## src/rtl/reminder_countdown.sv

```systemverilog
// ---------------------------------------------------------------------------
// reminder_countdown
//   Drink-reminder countdown timer. A programmed interval (whole minutes) is
//   counted down to 00:00 as MM:SS, one step per second. When it expires, a
//   latched alert is raised. Acknowledging the alert reloads the interval and
//   restarts the countdown, or returns to IDLE if the interval is zero.
//   minutes/seconds stay within 0..59, so they can feed a 6-bit binary-to-BCD
//   display stage directly.
//
// Parameters
//   TICKS_PER_SEC : clk cycles per one-second step (>= 2)
//   MAX_MIN       : largest accepted interval in minutes (<= 59)
//
// Ports
//   clk      in   system clock, rising edge
//   reset    in   synchronous active-high reset, returns to IDLE
//   start    in   pulse: begin from IDLE or resume from PAUSED
//   pause    in   pulse: freeze the countdown (RUN only)
//   ack      in   pulse: clear alert, reload and restart (ALERT only)
//   set_min  in   interval in minutes, sampled on start (IDLE) and on ack
//   minutes  out  remaining minutes, binary 0..59
//   seconds  out  remaining seconds, binary 0..59
//   running  out  1 while in RUN
//   alert    out  1 while in ALERT
// ---------------------------------------------------------------------------
module reminder_countdown #(
    parameter int TICKS_PER_SEC = 50_000_000,
    parameter int MAX_MIN       = 59
) (
    input  logic       clk,
    input  logic       reset,
    input  logic       start,
    input  logic       pause,
    input  logic       ack,
    input  logic [5:0] set_min,
    output logic [5:0] minutes,
    output logic [5:0] seconds,
    output logic       running,
    output logic       alert
);

    localparam int              PW        = $clog2(TICKS_PER_SEC);
    localparam logic [PW-1:0]   P_LAST    = PW'(TICKS_PER_SEC - 1);
    localparam logic [5:0]      MAX_MIN_L = 6'(MAX_MIN);

    typedef enum logic [1:0] {
        S_IDLE   = 2'd0,
        S_RUN    = 2'd1,
        S_PAUSED = 2'd2,
        S_ALERT  = 2'd3
    } state_t;

    state_t        r_state;
    state_t        w_state_nxt;
    logic [PW-1:0] r_presc;
    logic [5:0]    r_min;
    logic [5:0]    r_sec;
    logic          r_running;
    logic          r_alert;

    logic [5:0]    w_load_val;
    logic          w_load_ok;
    logic          w_sec_tick;
    logic          w_expire;
    logic          w_load;
    logic          w_running_nxt;
    logic          w_alert_nxt;

    // Interval clamped to MAX_MIN; zero means "nothing to count".
    assign w_load_val = (set_min > MAX_MIN_L) ? MAX_MIN_L : set_min;
    assign w_load_ok  = (w_load_val != 6'd0);

    // The prescaler only advances in RUN, so the tick can only occur there.
    assign w_sec_tick = (r_state == S_RUN) && (r_presc == P_LAST);

    // The only step that lands on 00:00 is 00:01 -> 00:00; a borrow from
    // minutes always leaves seconds at 59.
    assign w_expire   = w_sec_tick && (r_min == 6'd0) && (r_sec == 6'd1);

    // State register
    always_ff @(posedge clk) begin
        if (reset) begin
            r_state <= S_IDLE;
        end else begin
            r_state <= w_state_nxt;
        end
    end

    // Next-state logic; only the input meaningful in the current state acts.
    always_comb begin
        w_state_nxt = r_state;
        w_load      = 1'b0;
        case (r_state)
            S_IDLE: begin
                if (start && w_load_ok) begin
                    w_state_nxt = S_RUN;
                    w_load      = 1'b1;
                end
            end
            S_RUN: begin
                // Expiry takes precedence: a pause on the final tick must not
                // leave the timer parked at 00:00 without an alert.
                if (w_expire) begin
                    w_state_nxt = S_ALERT;
                end else if (pause) begin
                    w_state_nxt = S_PAUSED;
                end
            end
            S_PAUSED: begin
                if (start) begin
                    w_state_nxt = S_RUN;
                end
            end
            S_ALERT: begin
                if (ack) begin
                    if (w_load_ok) begin
                        w_state_nxt = S_RUN;
                        w_load      = 1'b1;
                    end else begin
                        w_state_nxt = S_IDLE;
                    end
                end
            end
            default: begin
                w_state_nxt = S_IDLE;
            end
        endcase
    end

    // Output decode from the next state, registered below so the flags
    // change on the same edge as the state itself.
    always_comb begin
        w_running_nxt = (w_state_nxt == S_RUN);
        w_alert_nxt   = (w_state_nxt == S_ALERT);
    end

    always_ff @(posedge clk) begin
        if (reset) begin
            r_running <= 1'b0;
            r_alert   <= 1'b0;
        end else begin
            r_running <= w_running_nxt;
            r_alert   <= w_alert_nxt;
        end
    end

    // Prescaler and MM:SS countdown
    always_ff @(posedge clk) begin
        if (reset) begin
            r_presc <= '0;
            r_min   <= 6'd0;
            r_sec   <= 6'd0;
        end else if (w_load) begin
            r_presc <= '0;
            r_min   <= w_load_val;
            r_sec   <= 6'd0;
        end else if (r_state == S_RUN) begin
            // Counting continues on a pause edge, so a coinciding tick still
            // decrements; PAUSED then holds the prescaler for a clean resume.
            r_presc <= w_sec_tick ? '0 : r_presc + 1'b1;
            if (w_sec_tick) begin
                if (r_sec != 6'd0) begin
                    r_sec <= r_sec - 6'd1;
                end else if (r_min != 6'd0) begin
                    r_min <= r_min - 6'd1;
                    r_sec <= 6'd59;
                end
            end
        end
    end

    assign minutes = r_min;
    assign seconds = r_sec;
    assign running = r_running;
    assign alert   = r_alert;

endmodule

```

## config.mk

```make
export PLATFORM = asap7
export DESIGN_NAME = reminder_countdown
export DESIGN_NICKNAME = d
export VERILOG_FILES = /design/src/rtl/reminder_countdown.sv
export SDC_FILE = /design/constraint.sdc
export NUM_CORES = 1
export LEC_CHECK = 0
export BUFFER_PORTS_ARGS = -buffer_cell BUFx2_ASAP7_75t_R
export CAP_MARGIN = 5
export CORE_MARGIN = 1
export CORE_UTILIZATION = 64
export CORNER = BC
export DETAILED_ROUTE_END_ITERATION = 8
export GPL_ROUTABILITY_DRIVEN = 0
export HOLD_SLACK_MARGIN = 6.0
export PLACE_DENSITY_LB_ADDON = 0.2
export SLEW_MARGIN = 0
export SYNTH_ARGS = -nofsm -noshare
export SYNTH_HDL_FRONTEND = slang
export SYNTH_SLANG_ARGS = --single-unit
```

## constraint.sdc

```tcl
# times in ps, capacitances in fF
create_clock -name clk -period 370 [get_ports clk]
set_input_delay 74 -clock clk [delete_from_list [all_inputs] [get_ports clk]]
set_output_delay 74 -clock clk [all_outputs]
set_load 1 [all_outputs]
```

# Yosys cells after proc, flatten, opt, wreduce, memory -nomap -nowiden
# Index checks and enable logic that the tools add are counted.
# classes
addsub,3
reduce_logical,16
n_eq_ne,8
n_mux,20
order_cmp,1
# op_table
cell,n
$mux W6,8
$add A26 B1 Y26 const B,1
$eq A26 B26 Y1 const B,1
$mux W26,1
$reduce_bool A6 Y1,3
$sub A6 B1 Y6 const B,2
$mux W2,5
$pmux W2 S4,1
$reduce_bool A2 Y1,4
$eq A2 B2 Y1 const B,3
$eq A6 B1 Y1 const B,1
$gt A6 B6 Y1 const B,1
$logic_not A6 Y1,1
$eq A2 B1 Y1 const B,2
$logic_and A1 B1 Y1,4
$mux W1,4
$reduce_and A4 Y1,1
$reduce_and A3 Y1,1
$logic_not A2 Y1,1
$ne A2 B2 Y1 const B,1
$pmux W1 S2,1
$reduce_or A2 Y1,1
# word_totals
input_bits,11
wordCells,54
output_inout_bits,14
register_bits,42

# Depth between registers and ports, before layout
# Gate-level depths: netlist of run 1.
# depth
word_depth,8
depth_mapped,7
ltp_nobuf,5

# Worst setup path before layout of run 1
# No wires, ideal clock.
# synth_path
path_type,input-to-reg
startpoint,input port set_min[5]
endpoint,register r_presc[17]
arrival_time_ps,211.6
required_ps,354.7
slack_ps,143.1
path_stages,6
path_cell_list,OR4x1 -> OR2x2 -> AO21x1 -> NOR2x1 -> BUFx3 -> AND3x1
# synth_between
elab_chain_len,7
# synth_lines
element,line,rtl
"start, declared",35,"input logic [5:0] set_min,"
$gt A6 B6 Y1,70,assign w_load_val = (set_min > MAX_MIN_L) ? MAX_MIN_L : set_min;
$mux W6 (*),70,
$reduce_bool A6 Y1 (*),71,assign w_load_ok = (w_load_val != 6'd0);
$mux W1 or $logic_and A1 B1 Y1 (tied branches),"116, 95",
$mux W1 (on tied branches),"115, 95",
$pmux W1 S2 (*),93,case (r_state)
$reduce_or A2 Y1 (no line) (*),n/a,
"end signal, assigned",160,r_presc <= w_sec_tick ? '0 : r_presc + 1'b1;
"end, declared",55,logic [PW-1:0] r_presc;
# Mark *: on every way between the ends. The rest lies on a longest branch, timed or not.
# A chain may end at the register's enable or synchronous reset.

# Worst setup path after layout of run 1
# layout_path
startpoint,register r_state[0]
endpoint,register r_presc[23]
# layout_between
elab_chain_len,3
# layout_lines
element,line,rtl
"start, declared",53,state_t r_state;
"start signal, assigned",85,r_state <= w_state_nxt;
$eq A2 B2 Y1 (tied with other cells),93,
$pmux W1 S2 or $logic_and A1 B1 Y1 (tied branches),"93, 74",
$reduce_or A2 Y1 (no line) or $mux W26 (tied branches),n/a,
# Several ways; a longest one is shown, not always the timed one.

==> results.json, run 1 <==
{
  "status": "finished clean",
  "synth_cell_types": 38,
  "finClkSkew_ps": 4.105,
  "synth_compound_area_share_pct": 15.16,
  "synth_xor_xnor_area_share_pct": 5.823,
  "diodes": 0,
  "setup_viol": 0,
  "fmax_ghz": 3.940,
  "p_comb_share_pct": 22.9,
  "slew_viol_final": 0,
  "drt_iter0_markers": 36,
  "hold_buffers": 0,
  "final_util_pct": 72.25,
  "drt_wl_total_um": 612,
  "synth_seq_cells": 42,
  "ir_drop_uv": 1713,
  "power.share.clock_pct": 23.6,
  "relSlewSlack_pct": 71.83,
  "cts_max_level": 2,
  "required_ps": 411,
  "startpoint": "r_state[0]",
  "die_area_um2": 90.35,
  "grt-ovfl-total": 0,
  "worst_pin_slew_ps": 90.16,
  "swShare_pct": 30.48,
  "clock-sinks": 42,
  "r2r-start": "r_state[0]",
  "top_level_ports": 25,
  "grt_start_max_net_pins": 20,
  "drc_errors": 0,
  "dr.pass1.iters": 4,
  "synth_seq_area_share_pct": 33.97,
  "start_util_pct": 66.37,
  "synthAdderAreaFrac_pct": 0,
  "grt_pass1_vias": 2428,
  "path_cells": "INVx1, AND4x1, AND5x2, NOR2x1, AND2x2",
  "async_reset_ff_share_pct": 0,
  "power_density_nw_per_um2": 8849,
  "areaGrowthSynthToFinish_pct": 8.857,
  "synth_top_cell_by_area": "DFFHQNx1",
  "syn_avg_cell_area_um2": 0.1292,
  "hold_violations": 0,
  "cts_setup_buffers": 0,
  "dpl.hpwl_um": 464.9,
  "synth_comb_area_leader": "simple AND/OR/NAND/NOR gates",
  "tns_ps": 0,
  "power_frac_seq_pct": 53.4,
  "hp-start": "r_presc[5]",
  "synthTopCellsByArea": "DFFHQNx1 34%, AND3x1 6.8%, AND2x2 4.9%",
  "port_buffers": 24,
  "worstPathArrival_ps": 294,
  "rsz0062_at_grt": "no",
  "place_ws_ps": 116.5,
  "post-route-min-period_ps": 253.8,
  "syn_nets": 290,
  "internal-power_mw": 0.2414,
  "placed_area_um2": 38.70,
  "synth.top_cell.area_share_pct": 33.97,
  "wl_per_cell_um": 1.714,
  "root_buffer": "BUFx2",
  "ant_nets": 0,
  "cts_made_buffers": 5,
  "vias": 2580,
  "critPathSlowestCell": "DFFHQNx1",
  "final_area_um2": 39.25,
  "synth_ff_type": "DFFHQNx1",
  "rows": 27,
  "clk_path_buf_depth": 2,
  "path_max_fanout": 18,
  "setup_ws_ps": 116.2,
  "clk_latency_ps": 41,
  "worst_r2r_path_depth": 5,
  "slowest_delay_ps": 66,
  "path_class": "flip-flop to flip-flop",
  "start_kind": "flip-flop",
  "synth_cells": 279,
  "yosysWarningCount": 1,
  "p_leak_nw": 24.11,
  "die_h_um": 9.505,
  "clk_transition_reported_paths_ps": 27,
  "track_usage_pct": 8.785,
  "switching_power_mw": 0.1059,
  "cts_resized": 0,
  "synth-simple-area-share_pct": 40.07,
  "grt_pass1_wl_mm": 1.036,
  "hold_depth": 2,
  "min_path_type": "flip-flop to flip-flop",
  "layout-drive-gt1-share_pct": 33.33,
  "final_nets": 314,
  "tritoncts": "built",
  "synth_area_um2": 36.06,
  "maxCapViolCount": 0,
  "critPathCaptureType": "flip-flop",
  "period_share_pct": 68.60,
  "via_per_inst": 7.227,
  "core-area_um2": 54.33,
  "die_w_um": 9.505
}
registers in the layout, indices dropped and copies added (netlist names):
register,cells
alert,1
minutes,6
r_presc,26
r_state,2
running,1
seconds,6
cells in the final DEF (no fill, tap or decap), drive strengths merged:
master,Yosys,routed
AND2,21,21
AND3,28,28
AND4,8,8
AND5,6,6
AO21,11,11
AO211,1,1
AO31,1,1
AO32,2,2
AOI21,5,5
AOI211,5,5
BUF,7,30
DFFHQN,42,42
INV,25,26
NAND2,16,16
NAND3,3,3
NOR2,10,10
NOR3,3,3
OA21,8,8
OA211,3,3
OA31,1,1
OAI21,7,7
OAI22,1,1
OR2,17,17
OR3,17,17
OR4,12,12
OR5,6,6
XNOR2,4,4
XOR2,9,9
layout make-up:
class	count	area, um2
clock buffers	6	0.4811
multi-input cells	205	22.02
inverters	25	1.108
flip-flops and latches	42	12.25
fillers	303	15.08
clock inverters	1	0.07290
well taps	54	1.575
repair buffers	24	1.750
power groups by stage:
stage               registers [mW]  logic [mW]  clock network [mW]
floorplan                    0.190      0.0684                   0
global placement             0.193      0.0782                   0
detailed placement           0.193      0.0791                   0
CTS                          0.186      0.0792              0.0822
global route                 0.186      0.0828              0.0860
finish                       0.186      0.0796              0.0821
kinds of logic (layout without fill, tap and decap cells):
| family | after synthesis | count (layout) |
|---|---|---|
| DFF | 42 | 42 |
| xor gates and xnor gates | 13 | 13 |
| AOI/OAI and AO/OA | 45 | 45 |
| buffers and inverters | 32 | 56 |
| and+or+nand+nor | 147 | 147 |
final timing paths:
| check | endpoint | slack, ps |
|---|---|---|
| worst max register to register | r_presc[23] | 116 |
| worst max-delay path | r_presc[23] | 116 |
| worst min register to register | r_presc[5] | 48 |
| worst min-delay path | r_presc[5] | 48 |
cells in the mapped netlist (2+ instances only):
master,instances
OA211x2,3
BUFx3,2
OR5x1,6
OR2x2,16
OR3x1,15
XOR2x2,9
AND2x2,20
INVx1,24
BUFx6f,2
OA21x2,8
AND5x1,4
AND3x1,28
OAI21x1,7
DFFHQNx1,42
NOR2x1,10
BUFx2,3
AND5x2,2
AO21x1,11
AOI21x1,5
NAND3x1,3
AOI211x1,5
OR4x1,11
NOR3x1,3
AND4x1,8
AO32x1,2
XNOR2x2,3
NAND2x1,16
metal layers:
layer | wire length [um] | vias up | track usage, % | share of wire [%]
M4 | 51 | 25 | 2.526 | 8.3
M3 | 293 | 132 | 17.20 | 48
M2 | 245 | 1386 | 20.51 | 40
M5 | 21 | 0 | 2.495 | 3.4
M7 | 0 | - | 0 | 0
M1 | - | 1037 | - | -
M6 | 0 | 0 | 0 | 0
stage by stage:
| step | total power, mW | hold slack (ps) | cells |
|---|---|---|---|
| final | 0.3473 | 47.94 | 357 |
| after global routing | 0.3550 | 49.71 | 357 |
| after CTS | 0.3470 | 48.28 | 357 |
| after detailed placement | 0.2716 | 47.34 | 350 |
| after global placement | 0.2707 | 46.99 | 350 |
| after floorplan | 0.2585 | 45.34 | 279 |
critical path, delay by kind of cell (launching register included):
family	cells	cell delay [ps]
flip-flops	1	66
AND/OR/NAND/NOR	4	157
buffers and inverters	1	25
Note: power is estimated with default switching activity, not from simulation.
==> run 2: changes to the inputs <==
--- a/config.mk
+++ b/config.mk
@@ -8,7 +8,7 @@
 export BUFFER_PORTS_ARGS = -buffer_cell BUFx2_ASAP7_75t_R
 export CAP_MARGIN = 5
 export CORE_MARGIN = 1
-export CORE_UTILIZATION = 64
+export CORE_UTILIZATION = 54
 export CORNER = BC
 export DETAILED_ROUTE_END_ITERATION = 8
 export GPL_ROUTABILITY_DRIVEN = 0
==> constraint.sdc (replaced) <==
# times in ps, capacitances in fF
create_clock -name clk -period 229 [get_ports clk]
set_input_delay 45.8 -clock clk [delete_from_list [all_inputs] [get_ports clk]]
set_output_delay 45.8 -clock clk [all_outputs]
set_load 1 [all_outputs]
==> results.json, run 2 (same netlist as run 1, synthesis figures left out) <==
{
  "wl_per_cell_um": 1.663,
  "final_nets": 335,
  "grt_pass1_wl_mm": 1.059,
  "ant_nets": 0,
  "drt_wl_total_um": 637,
  "clock-sinks": 42,
  "clk_path_buf_depth": 2,
  "dr.pass1.iters": 4,
  "layout.area.seq_um2": 12.26,
  "setup_viol": 0,
  "wl_m4_um": 54,
  "critPathCaptureType": "flip-flop",
  "status": "finished clean",
  "grt-ovfl-total": 0,
  "r2r-start": "r_presc[7]",
  "top_layer_used": "M5",
  "post-route-min-period_ps": 220.5,
  "hold-path-endpoint": "minutes[5]",
  "finClkSkew_ps": 3.754,
  "via_per_inst": 6.953,
  "drc_errors": 0,
  "cts_setup_buffers": 0,
  "tns_ps": 0,
  "grt_start_max_net_pins": 17,
  "cts_max_level": 2,
  "port_buffers": 24,
  "cts_made_buffers": 5,
  "path_class": "flip-flop to flip-flop",
  "power_mw": 0.5733,
  "ff2ff_setup_slack_ps": 8,
  "start_util_pct": 56.85,
  "relSlewSlack_pct": 76.32,
  "hp-start": "set_min[5]",
  "wl_m2_um": 266,
  "diodes": 0,
  "power_density_nw_per_um2": 13900,
  "switching_power_mw": 0.1736,
  "p_comb_share_pct": 25.1,
  "clk_transition_reported_paths_ps": 29,
  "swShare_pct": 30.27,
  "nFillCells": 334,
  "p_leak_nw": 26.88,
  "slew_viol_final": 0,
  "wl_m3_um": 298,
  "required_ps": 260,
  "min_path_type": "input port to flip-flop",
  "r2r_end": "running",
  "dpl.hpwl_um": 496.8,
  "die_area_um2": 103.4,
  "top_level_ports": 25,
  "multi_input_area_um2": 22.02,
  "worst_r2r_path_depth": 5,
  "hold_buffers": 0,
  "setup_ws_ps": 8.483,
  "regMostFlops": "r_presc",
  "worstPathArrival_ps": 252,
  "internal-power_mw": 0.3997,
  "areaGrowthSynthToFinish_pct": 14.40,
  "track_usage_pct": 7.953,
  "layout-drive-gt1-share_pct": 38.15,
  "grt_pass1_vias": 2431,
  "vias": 2663,
  "place_ws_ps": 5.700,
  "ir_drop_uv": 3331,
  "hold_violations": 0,
  "rsz0062_at_grt": "no",
  "power.share.clock_pct": 23.4,
  "path_max_fanout": 16,
  "fmax_ghz": 4.535,
  "die_h_um": 10.17,
  "power_frac_seq_pct": 51.5,
  "drt_iter0_markers": 39,
  "maxCapViolCount": 0,
  "tritoncts": "built",
  "period_share_pct": 96.30,
  "die_w_um": 10.17,
  "rows": 29,
  "root_buffer": "BUFx2",
  "worst_pin_slew_ps": 75.76,
  "hold_depth": 3,
  "core-area_um2": 63.42,
  "start_kind": "flip-flop",
  "final_common_cell": "DFFHQNx1",
  "final_cell_mix": "41 x DFFHQNx1, 31 x BUFx2, 28 x AND3x1",
  "largest_register_ffs": 26,
  "clk_latency_ps": 40
}
[run 2: changes by cell type in the layout (fill, tap and decap cells not counted), sizes merged]
cell / previous run / this run
BUF: 30 / 52
[run 2: power groups by stage]
stage               Combinational [mW]  Clock (mW)  Sequential, mW
floorplan                        0.110           0           0.307
global placement                 0.143           0           0.306
detailed placement               0.143           0           0.306
CTS                              0.144       0.136           0.295
global route                     0.150       0.145           0.296
finish                           0.144       0.134           0.295
[run 2: layer usage]
metal / global-route usage (%) / vias up
M4: 2.176 / 20
M5: 1.805 / 0
M7: 0 / -
M2: 18.78 / 1427
M6: 0 / 0
M1: - / 1081
M3: 15.82 / 135
[run 2: layout make-up]
type | count | area share [%]
multi-input cells | 205 | 53.38
flip-flops and latches | 42 | 29.73
repair buffers | 45 | 8.696
well taps | 58 | 4.100
inverters | 25 | 2.686
clock buffers | 7 | 1.237
clock inverters | 1 | 0.1767
[run 2: worst max path at each step]
stage	startpoint	end
6_report	r_presc[7]	running
5_1_grt	r_presc[7]	alert
4_1_cts	r_presc[7]	running
3_5_place_dp	r_presc[7]	running
3_3_place_gp	r_presc[7]	running
2_1_floorplan	r_presc[7]	r_presc[20]
[run 2: timing repair]
| item | CTS | global route |
|---|---|---|
| resized for setup | 0 | 1 |
| endpoints found under the hold margin | 0 | 0 |
| setup endpoints to repair | 0 | 2 |
[run 2: per-stage QoR]
| stage | hold WS, ps | std cells | area, um2 | util (%) |
|---|---|---|---|---|
| 2_1_floorplan | 45.34 | 279 | 36.06 | - |
| 3_3_place_gp | 46.67 | 375 | 40.65 | 64.09 |
| 3_5_place_dp | 47.83 | 375 | 40.65 | 64.09 |
| 4_1_cts | 22.26 | 383 | 41.23 | 65.01 |
| 5_1_grt | 22.04 | 383 | 41.25 | 65.03 |
| 6_report | 23.84 | 383 | 41.25 | 65.03 |
[run 2: worst max-delay path, cell delays in order (launching register included)]
cell	delay [ps]
DFFHQNx2	54
AND4x1	26
AND5x2	33
AND5x2	46
AO211x2	34
AND3x1	18
==> run 3: changes to the inputs <==
--- a/config.mk
+++ b/config.mk
@@ -10,10 +10,12 @@
 export CORE_MARGIN = 1
 export CORE_UTILIZATION = 54
 export CORNER = BC
+export CTS_BUF_LIST = BUFx16f_ASAP7_75t_R
 export DETAILED_ROUTE_END_ITERATION = 8
 export GPL_ROUTABILITY_DRIVEN = 0
 export HOLD_SLACK_MARGIN = 6.0
 export PLACE_DENSITY_LB_ADDON = 0.2
+export SETUP_SLACK_MARGIN = 15.0
 export SLEW_MARGIN = 0
 export SYNTH_ARGS = -nofsm -noshare
 export SYNTH_HDL_FRONTEND = slang
==> results.json, run 3 (same netlist as run 1, synthesis figures left out) <==
{
  "final_nets": 347,
  "grt_pass1_vias": 2436,
  "post-route-min-period_ps": 210.3,
  "hold_violations": 0,
  "crit_end": "r_presc[19]",
  "rsz0062_at_grt": "no",
  "ir_drop_uv": 7267,
  "drt_wl_total_um": 687,
  "hold_buffers": 0,
  "period_share_pct": 91.84,
  "power_density_nw_per_um2": 18330,
  "maxCapViolCount": 0,
  "worst_r2r_path_depth": 6,
  "dr.pass1.iters": 4,
  "relSlewSlack_pct": 75.59,
  "cts_made_buffers": 5,
  "setup_viol": 0,
  "wl_m2_um": 278,
  "tritoncts": "built",
  "fmax_ghz": 4.755,
  "regMostFlops": "r_presc",
  "rows": 29,
  "p_leak_nw": 30.16,
  "layout-drive-gt1-share_pct": 39.76,
  "top_layer_used": "M5",
  "finClkSkew_ps": 2.869,
  "path_max_fanout": 8,
  "path_class": "flip-flop to flip-flop",
  "wl_m3_um": 330,
  "port_buffers": 24,
  "largest_register_ffs": 26,
  "wl_m4_um": 55,
  "dpl.hpwl_um": 498.2,
  "clk_path_buf_depth": 2,
  "grt-ovfl-total": 0,
  "min_path_type": "input port to flip-flop",
  "critPathCaptureType": "flip-flop",
  "p_comb_share_pct": 17.9,
  "diodes": 0,
  "ant_nets": 0,
  "clk_latency_ps": 32,
  "clock-sinks": 42,
  "final_common_cell": "DFFHQNx1",
  "core-area_um2": 63.42,
  "swShare_pct": 25.10,
  "die_w_um": 10.17,
  "ff2ff_setup_slack_ps": 19,
  "worst_pin_slew_ps": 78.10,
  "top_level_ports": 25,
  "die_h_um": 10.17,
  "start_util_pct": 56.85,
  "root_buffer": "BUFx16f",
  "worstPathArrival_ps": 237,
  "wl_per_cell_um": 1.739,
  "areaGrowthSynthToFinish_pct": 21.51,
  "startpoint": "r_presc[3]",
  "switching_power_mw": 0.2015,
  "drt_iter0_markers": 50,
  "vias": 2743,
  "final_cell_mix": "41 x DFFHQNx1, 31 x BUFx3, 28 x AND3x1",
  "drc_errors": 0,
  "grt_start_max_net_pins": 15,
  "r2r-start": "r_presc[3]",
  "power_mw": 0.8030,
  "track_usage_pct": 8.125,
  "die_area_um2": 103.4,
  "required_ps": 256,
  "internal-power_mw": 0.6014,
  "power.share.clock_pct": 44.8,
  "grt_pass1_wl_mm": 1.081,
  "power_frac_seq_pct": 37.3,
  "tns_ps": 0,
  "status": "finished clean",
  "slew_viol_final": 0,
  "via_per_inst": 6.944,
  "start_kind": "flip-flop",
  "cts_max_level": 2,
  "clk_transition_reported_paths_ps": 10,
  "r2r_end": "r_presc[19]"
}
[run 3: stage by stage]
step	cell area [um2]	setup slack [ps]	hold slack (ps)	utilization [%]	instances
2_1_floorplan	36.07	11.00	45.34	-	279
3_3_place_gp	40.66	12.40	46.82	64.11	375
3_5_place_dp	40.66	8.940	47.55	64.11	375
4_1_cts	43.05	15.51	33.07	67.89	387
5_1_grt	43.81	14.22	34.02	69.08	395
6_report	43.81	18.70	33.51	69.08	395
[run 3: layout make-up]
cell class	count	area, um2
multi-input cells	206	22.13
fillers	359	19.61
flip-flops and latches	42	12.26
repair buffers	56	4.578
clock buffers	6	1.925
well taps	58	1.691
inverters	25	1.108
clock inverters	2	0.1166
[run 3: repair_timing]
action                                  in CTS  in global routing
pin swaps                                    2                  2
cloned                                       0                  1
endpoints found under the setup margin      12                 17
resized for setup                            0                  1
setup buffers                                4                  7
[run 3: worst min-delay path by stage]
stage | startpoint | to | slack (ps) | cells after the start
5_1_grt | set_min[5] | minutes[5] | 34 | 3
6_report | set_min[5] | minutes[5] | 34 | 3
3_3_place_gp | r_presc[25] | r_presc[25] | 47 | 2
2_1_floorplan | r_presc[1] | r_presc[1] | 45 | 2
4_1_cts | set_min[5] | minutes[5] | 33 | 3
3_5_place_dp | r_presc[1] | r_presc[1] | 48 | 2
[run 3: layer usage]
layer	vias to the layer above	global-route usage, %
M1	1108	-
M2	1478	18.79
M3	134	16.25
M4	23	2.256
M5	0	2.141
M6	0	0
M7	-	0
[run 3: critical path, cell delays in order (launching register included)]
cell and delay, ps:
DFFHQNx1 42, OR4x1 32, OR4x2 42, BUFx4f 22, OR4x1 32, XNOR2x1 19
AND2x4 14
[run 3: power by group through the flow]
stage	clock, mW	sequential [mW]	combinational (mW)
after floorplan	0	0.307	0.110
after CTS	0.362	0.300	0.143
after detailed placement	0	0.307	0.142
after global routing	0.370	0.300	0.149
after global placement	0	0.307	0.142
final	0.359	0.300	0.144
